### config.mk
export PLATFORM = asap7
export DESIGN_NAME = uart_word_tx
export DESIGN_NICKNAME = d
export VERILOG_FILES = /design/src/rtl/uart_word_tx_pkg.sv /design/src/rtl/sync_word_fifo.sv /design/src/rtl/uart_word_tx.sv
export SDC_FILE = /design/constraint.sdc
export NUM_CORES = 1
export LEC_CHECK = 0
export ABC_CLOCK_PERIOD_IN_PS = 1290
export BUFFER_PORTS_ARGS = -buffer_cell BUFx2_ASAP7_75t_R
export CAP_MARGIN = 25
export CORE_MARGIN = 2
export CORE_UTILIZATION = 45
export CORNER = WC
export CTS_CLUSTER_SIZE = 24
export DETAILED_ROUTE_END_ITERATION = 8
export SKIP_CTS_REPAIR_TIMING = 1
export SYNTH_ARGS = -nofsm -noshare
export SYNTH_HDL_FRONTEND = slang
export SYNTH_SLANG_ARGS = --single-unit
### constraint.sdc
# times in ps, capacitances in fF
create_clock -name clk -period 1290 [get_ports clk]
set_input_delay 258 -clock clk [delete_from_list [all_inputs] [get_ports clk]]
set_output_delay 258 -clock clk [all_outputs]
set_load 3 [all_outputs]
### src/rtl/uart_word_tx_pkg.sv
// Shared frame-format definitions for the word UART transmitter and its receiver.
// Pure definitions: no logic, no latency, no flow control.
// Both ends import this so start/data/stop framing and byte order stay in step.
package uart_word_tx_pkg;

  typedef enum logic [1:0] {
    IDLE  = 2'd0,
    START = 2'd1,
    DATA  = 2'd2,
    STOP  = 2'd3
  } tx_state_t;

  localparam int UART_DATA_BITS      = 8;
  localparam int UART_BYTES_PER_WORD = 4;

endpackage

### src/rtl/sync_word_fifo.sv
// Generic synchronous FIFO with registered pointers and combinational head read.
// Latency: a pushed entry is visible on pop_data one cycle after the push edge.
// Backpressure: push is ignored while full, pop is ignored while empty.
module sync_word_fifo #(
  parameter int WIDTH = 32,
  parameter int DEPTH = 4
) (
  input  logic             clk,
  input  logic             rst,
  input  logic             push,
  input  logic [WIDTH-1:0] push_data,
  input  logic             pop,
  output logic [WIDTH-1:0] pop_data,
  output logic             full,
  output logic             empty
);

  localparam int AW = $clog2(DEPTH);
  localparam logic [AW:0] PTR_ONE = 1;

  logic [WIDTH-1:0] mem [DEPTH];
  logic [AW:0]      wr_ptr;
  logic [AW:0]      rd_ptr;

  // The extra pointer MSB separates the wrapped-full case from empty.
  assign empty    = (wr_ptr == rd_ptr);
  assign full     = (wr_ptr[AW] != rd_ptr[AW]) && (wr_ptr[AW-1:0] == rd_ptr[AW-1:0]);
  assign pop_data = mem[rd_ptr[AW-1:0]];

  always_ff @(posedge clk) begin
    if (rst) begin
      wr_ptr <= '0;
      rd_ptr <= '0;
    end else begin
      if (push && !full) begin
        mem[wr_ptr[AW-1:0]] <= push_data;
        wr_ptr              <= wr_ptr + PTR_ONE;
      end
      if (pop && !empty) begin
        rd_ptr <= rd_ptr + PTR_ONE;
      end
    end
  end

endmodule

### src/rtl/uart_word_tx.sv
// 32-bit word to 8N1 serial transmitter, LSB byte first, fed from a small word FIFO.
// Latency: push edge E -> head popped at E+1 -> start bit on tx from E+2; 40*CLKS_PER_BIT+2 cycles per word.
// Backpressure: word_ready is simply !full; a same-cycle pop never opens a full FIFO.
module uart_word_tx
  import uart_word_tx_pkg::*;
#(
  parameter int CLKS_PER_BIT = 16,
  parameter int FIFO_DEPTH   = 4
) (
  input  logic        clk,
  input  logic        rst,
  input  logic [31:0] word_data,
  input  logic        word_valid,
  output logic        word_ready,
  output logic        tx,
  output logic        busy
);

  localparam int BAUD_W = $clog2(CLKS_PER_BIT);
  localparam logic [BAUD_W-1:0] BAUD_LAST = BAUD_W'(CLKS_PER_BIT - 1);
  localparam logic [BAUD_W-1:0] BAUD_ONE  = BAUD_W'(1);
  localparam logic [2:0]        BIT_LAST  = 3'(UART_DATA_BITS - 1);
  localparam logic [1:0]        BYTE_LAST = 2'(UART_BYTES_PER_WORD - 1);

  tx_state_t         state;
  logic [BAUD_W-1:0] baud_cnt;
  logic [2:0]        bit_cnt;
  logic [1:0]        byte_cnt;
  logic [31:0]       shreg;
  logic              word_loaded;

  logic              fifo_full;
  logic              fifo_empty;
  logic              fifo_pop;
  logic [31:0]       fifo_head;

  logic              baud_done;
  logic [2:0]        next_bit;
  logic [7:0]        cur_byte;

  assign word_ready = !fifo_full;
  assign fifo_pop   = (state == IDLE) && !word_loaded && !fifo_empty;
  assign busy       = !fifo_empty || word_loaded || (state != IDLE);
  assign baud_done  = (baud_cnt == BAUD_LAST);
  assign next_bit   = bit_cnt + 3'd1;
  assign cur_byte   = shreg[7:0];

  sync_word_fifo #(
    .WIDTH (32),
    .DEPTH (FIFO_DEPTH)
  ) u_fifo (
    .clk       (clk),
    .rst       (rst),
    .push      (word_valid),
    .push_data (word_data),
    .pop       (fifo_pop),
    .pop_data  (fifo_head),
    .full      (fifo_full),
    .empty     (fifo_empty)
  );

  always_ff @(posedge clk) begin
    if (rst) begin
      state       <= IDLE;
      tx          <= 1'b1;
      baud_cnt    <= '0;
      bit_cnt     <= '0;
      byte_cnt    <= '0;
      shreg       <= '0;
      word_loaded <= 1'b0;
    end else begin
      case (state)
        IDLE: begin
          tx       <= 1'b1;
          baud_cnt <= '0;
          // The head is popped one edge before the start bit so tx stays a plain register.
          if (word_loaded) begin
            word_loaded <= 1'b0;
            state       <= START;
            tx          <= 1'b0;
          end else if (!fifo_empty) begin
            shreg       <= fifo_head;
            byte_cnt    <= '0;
            word_loaded <= 1'b1;
          end
        end
        START: begin
          if (baud_done) begin
            baud_cnt <= '0;
            bit_cnt  <= '0;
            state    <= DATA;
            tx       <= cur_byte[0];
          end else begin
            baud_cnt <= baud_cnt + BAUD_ONE;
          end
        end
        DATA: begin
          if (baud_done) begin
            baud_cnt <= '0;
            if (bit_cnt == BIT_LAST) begin
              state <= STOP;
              tx    <= 1'b1;
            end else begin
              bit_cnt <= next_bit;
              tx      <= cur_byte[next_bit];
            end
          end else begin
            baud_cnt <= baud_cnt + BAUD_ONE;
          end
        end
        STOP: begin
          if (baud_done) begin
            baud_cnt <= '0;
            if (byte_cnt == BYTE_LAST) begin
              state <= IDLE;
            end else begin
              // Next byte's start bit follows the stop bit with no gap.
              byte_cnt <= byte_cnt + 2'd1;
              shreg    <= shreg >> UART_DATA_BITS;
              state    <= START;
              tx       <= 1'b0;
            end
          end else begin
            baud_cnt <= baud_cnt + BAUD_ONE;
          end
        end
        default: state <= IDLE;
      endcase
    end
  end

endmodule
==> results_dict.tcl, run 1 <==
set metrics [dict create \
    status "completed" \
    syn_avg_cell_area_um2 0.130 \
    post-route-util 0.488 \
    synth_comb_area_leader "compound AO/OA/AOI/OAI gates" \
    insertion_delay_ps 129 \
    gr-max-usage-layer "M2" \
    p_per_area_nw_per_um2 4050 \
    synthesis.nets 979 \
    start_kind "input pin" \
    finalSetupViolations 0 \
    reg2reg_depth 7 \
    post-route-period-util 0.561 \
    wl_m4_um 89 \
    mostFrequentLayoutCells "DFFHQNx1 (180), NAND2x1 (118), OA21x2 (100)" \
    totalWireLength_mm 2.10 \
    regToRegSetupSlack_ps 656 \
    clk_path_buf_depth 2 \
    dieWidth_um 20.5 \
    rsz0062_at_grt "false" \
    fill_cells 1414 \
    nets 975 \
    critPathArrivalTime_ps 834 \
    ys_types 36 \
    synth_compound_gate_area_share 0.244 \
    initial_core_util 0.461 \
    cts_tree "done" \
    max_cap_violations 0 \
    grt_overflow_total 0 \
    cts_buffers 17 \
    p_leak_nw 1500 \
    peakVddDrop_mv 2.00 \
    fin_crit_ps 723 \
    grt_pass1_vias 6631 \
    endpoint "u_fifo.mem[0][28]" \
    cts.clk_slew.worst_paths_ps 29 \
    synth-main-ff-cell "DFFHQNx1" \
    crit_path_start "rst" \
    regArea_um2 52.8 \
    use_m4 0.0151 \
    synth_seq_area_share 0.429 \
    post_synth_fa_ha_maj_area_fraction 0 \
    dieArea_um2 421 \
    drt-pass1-iter-count 4 \
    yosys.area_share.simple 0.223 \
    ys_ff_latch 181 \
    io_pins 38 \
    layout-drive-gt1-share 0.337 \
    numPortBuffers 37 \
    vias 7478 \
    synthCells 944 \
    slew-limit-headroom 0.272 \
    die_y_um 20.5 \
    grt_max_degree 65 \
    netlist_area_um2 123 \
    final_hold_viol_count 0 \
    cp.required_ps 1401 \
    grt_usage 0.0594 \
    ant_nets 0 \
    fmax_mhz 1380 \
    area_delta_synth_final_pct 5.95 \
    finalClockSkew_ps 12.3 \
    synthArstFlopShare 0 \
    cts_max_level 4 \
    m3WireLength_um 988 \
    setup_tns_ps 0 \
    yosysWarningCount 1 \
    grt_pass1_wl_mm 3.32 \
    mostFrequentLayoutCell "DFFHQNx1" \
    synth_xor_area_frac 0.0132 \
    diodes 0 \
    timing.rr.start "u_fifo.wr_ptr[0]" \
    min_path_type "flop to flop" \
    drt_first_iter_violations 170 \
    placementRows 60 \
    routedWlPerCell_um 1.96 \
    core-area_um2 267 \
    gp_congestion 0.530 \
    maxSlewViolCount 0 \
    use_m3 0.115 \
    drc_errors 0 \
    wl_m2_um 972 \
    root_buffer "BUFx4" \
    cts_sinks 181 \
    r2r_end "u_fifo.mem[0][28]" \
    grt_use_m2 0.143 \
    cp_max_fo 39 \
    worstMarginPinSlew_ps 233 \
    dpl.hpwl_mm 1.31 \
    vias_per_cell 6.98 \
    crit_type "input pin to flop" \
    holdWs_ps 76.0 \
    multiInputGateArea_um2 59.0 \
    cp-end-kind "flop" \
]
-- how the worst min path moves through the flow --
stage	endpoint	cells past startpoint	slack, ps	start
after global routing	shreg[25]	1	79	shreg[25]
after detailed placement	shreg[26]	1	77	shreg[26]
after global placement	shreg[26]	1	77	shreg[26]
final	shreg[26]	1	76	shreg[26]
after CTS	shreg[26]	1	77	shreg[26]
after floorplan	shreg[24]	1	75	shreg[24]
-- cell type report --
type	instances	area share
multi-input combinational	602	0.453
clock inverter	12	0.0237
inverter	91	0.0311
clock buffer	19	0.0326
sequential	181	0.405
tap	120	0.0269
timing repair buffer	47	0.0273
-- layer usage --
metal | vias to the layer above | part of all wire
M1 | 3116 | -
M6 | 0 | 0
M4 | 32 | 0.042
M2 | 4126 | 0.46
M5 | 0 | 0.024
M3 | 204 | 0.47
M7 | - | 0
-- sequential cells by signal, summed over array words and instances, names as in the netlist, named ones only --
name and flops:
u_fifo.wr_ptr 3, byte_cnt 2, u_fifo.mem 128, tx 1
bit_cnt 3, shreg 32, u_fifo.rd_ptr 3, baud_cnt 4
state 2, word_loaded 1
-- where the power goes --
part	internal [mW]	switching (mW)
sequential	0.203	0.0312
combinational	0.104	0.0713
clock	0.0608	0.0557
total	0.367	0.158
-- synthesized netlist by cell type, types with 5 or more instances --
library cell    n  area [µm²]
NAND2x1       118        10.3
OA21x2        100        10.2
BUFx12f         5        1.31
DFFHQNx1      181        52.8
INVx1          90        3.94
BUFx6f         11        1.60
OAI21x1         5       0.583
OR2x2          14        1.22
BUFx2          35        2.55
OR3x1          29        2.54
AND3x1         11       0.962
OA211x2        72        8.40
AND2x2         24        2.10
AO21x2         17        1.74
OAI22x1         8        1.17
BUFx3          19        1.66
AO21x1         74        6.47
NOR2x1         97        8.49
XOR2x2          6       0.962
-- logic make-up (layout without fill, tap and decap cells) --
kind of cell           count (synthesis)  in the layout
buffers and inverters                161            169
AO/OA/AOI/OAI                        285            285
XOR/XNOR                              10             10
flip-flops                           181            181
AND/OR/NAND/NOR                      307            307
-- per-stage QoR --
step	instances	power (mW)	worst slack, ps	area (µm²)
final	1072	0.527	567	130
after global routing	1072	0.546	546	130
after CTS	1072	0.531	574	130
after detailed placement	1041	0.416	452	123
after global placement	1041	0.416	457	123
after floorplan	944	0.402	750	123
-- critical path, cell delays in order --
cell and delay, ps:
BUFx2 51, INVx2 109, AND5x1 165, BUFx2 140
NOR2x1 43, AO21x2 45
(Power assumes the default switching activity.)
==> run 2: changes to the inputs <==
--- a/config.mk
+++ b/config.mk
@@ -5,7 +5,7 @@
 export SDC_FILE = /design/constraint.sdc
 export NUM_CORES = 1
 export LEC_CHECK = 0
-export ABC_CLOCK_PERIOD_IN_PS = 1290
+export ABC_CLOCK_PERIOD_IN_PS = 610
 export BUFFER_PORTS_ARGS = -buffer_cell BUFx2_ASAP7_75t_R
 export CAP_MARGIN = 25
 export CORE_MARGIN = 2
@@ -13,6 +13,7 @@
 export CORNER = WC
 export CTS_CLUSTER_SIZE = 24
 export DETAILED_ROUTE_END_ITERATION = 8
+export PLACE_DENSITY = 0.66
 export SKIP_CTS_REPAIR_TIMING = 1
 export SYNTH_ARGS = -nofsm -noshare
 export SYNTH_HDL_FRONTEND = slang
==> constraint.sdc (replaced) <==
# times in ps, capacitances in fF
create_clock -name clk -period 610 [get_ports clk]
set_input_delay 122 -clock clk [delete_from_list [all_inputs] [get_ports clk]]
set_output_delay 122 -clock clk [all_outputs]
set_load 3 [all_outputs]
==> run 2 against run 1 <==
Final cell count grew 0.93%. Clock power grew 94%. Die area unchanged. Critical path depth stayed put. Non-clock buffer count increased by 10. Clock skew fell by 2.8 ps. Critical path type is now flop to primary output. Largest cell class unchanged.
==> results_dict.tcl, run 2 (synthesized netlist as in run 1, its figures left out) <==
set metrics [dict create \
    vias_per_cell 6.92 \
    power_mw 1.10 \
    setup_tns_ps 0 \
    crit_buf_inv 3 \
    p_leak_nw 1520 \
    crit_type "flop to primary output" \
    cts_max_level 4 \
    layout-drive-gt1-share 0.343 \
    gp_congestion 0.546 \
    vias 7486 \
    wl_m2_um 931 \
    p_per_area_nw_per_um2 8420 \
    dieWidth_um 20.5 \
    drt-pass1-iter-count 4 \
    ant_nets 0 \
    placementRows 60 \
    fin_cells 1082 \
    max_cap_violations 0 \
    post-route-util 0.488 \
    initial_core_util 0.461 \
    slew-limit-headroom 0.285 \
    dieArea_um2 421 \
    finalClockSkew_ps 9.52 \
    core-area_um2 267 \
    place_ws_ps 76.2 \
    largest_reg_flops 128 \
    grt_pass1_wl_mm 3.37 \
    cts.clk_slew.worst_paths_ps 28 \
    holdWs_ps 34.9 \
    numPortBuffers 37 \
    dpl.cell_count 1051 \
    wl_m4_um 99 \
    totalWireLength_mm 2.06 \
    cpPeakStageDelay_ps 92 \
    die_y_um 20.5 \
    finalSetupViolations 0 \
    status "completed" \
    power_frac_comb 0.344 \
    p_clk_frac 0.207 \
    insertion_delay_ps 125 \
    cp_max_fo 7 \
    cp.required_ps 488 \
    mostFrequentLayoutCells "DFFHQNx1 (180), NAND2x1 (118), OA21x2 (100)" \
    grt_pass1_vias 6901 \
    grt_usage 0.0591 \
    final_hold_viol_count 0 \
    root_buffer "BUFx4" \
    cp_common_cell "BUFx2" \
    path_cells "BUFx2, XOR2x2, OR3x1, NOR2x1, INVx1, BUFx2" \
    worstMarginPinSlew_ps 229 \
    drt_first_iter_violations 234 \
    grt_overflow_total 0 \
    nets 985 \
    switchingPower_uw 324 \
    clk_path_buf_depth 2 \
    seqPwrFrac 0.449 \
    path_delay_family "buffers and inverters" \
    final_area_um2 130 \
    fin_crit_ps 552 \
    min_path_type "input pin to flop" \
    cts_sinks 181 \
    internal_power_uw 770 \
    cp-end-kind "primary output" \
    dpl.hpwl_mm 1.33 \
    mostFrequentLayoutCell "DFFHQNx1" \
    cts_buffers 17 \
    drc_errors 0 \
    fmax_mhz 1810 \
    swShare 0.296 \
    cts_tree "done" \
    highest_layer "M5" \
    critPathArrivalTime_ps 430 \
    layout_setup_ws_ps 57.9 \
    rsz0062_at_grt "false" \
    m3WireLength_um 956 \
    area_delta_synth_final_pct 5.83 \
    place_area_um2 124 \
    post-route-period-util 0.905 \
    grt_max_degree 65 \
    peakVddDrop_mv 2.46 \
    start_kind "flop" \
    maxSlewViolCount 0 \
    slowest_stage "DFFHQNx1" \
    diodes 0 \
    io_pins 38 \
    regToRegSetupSlack_ps 73 \
    routedWlPerCell_um 1.90 \
]
-- run 2: per-layer routing --
metal  GRT usage  vias to the layer above
M7             0                        -
M6             0                        0
M5        0.0186                        0
M4        0.0134                       39
M3         0.114                      211
M2         0.142                     4099
M1             -                     3137
-- run 2: worst paths after layout --
| kind | to | cells after the start | start |
|---|---|---|---|
| setup / recovery | busy | 6 | u_fifo.wr_ptr[1] |
| setup reg to reg | u_fifo.mem[2][8] | 6 | u_fifo.rd_ptr[0] |
| hold reg to reg | shreg[24] | 1 | shreg[24] |
| hold / removal | u_fifo.mem[1][14] | 2 | word_data[14] |
-- run 2: power groups by stage --
stage	combinational [mW]	clock, mW	sequential, mW
final	0.377	0.227	0.492
after global routing	0.399	0.239	0.498
after CTS	0.379	0.231	0.493
after detailed placement	0.378	0	0.502
after global placement	0.375	0	0.502
after floorplan	0.353	0	0.495
-- run 2: cell type report --
type	count	area [µm²]
inverter	91	4.04
timing repair buffer	57	4.71
clock buffer	21	4.20
clock inverter	10	1.85
tap	120	3.50
multi-input combinational	602	59.0
sequential	181	52.8
fill	1372	137
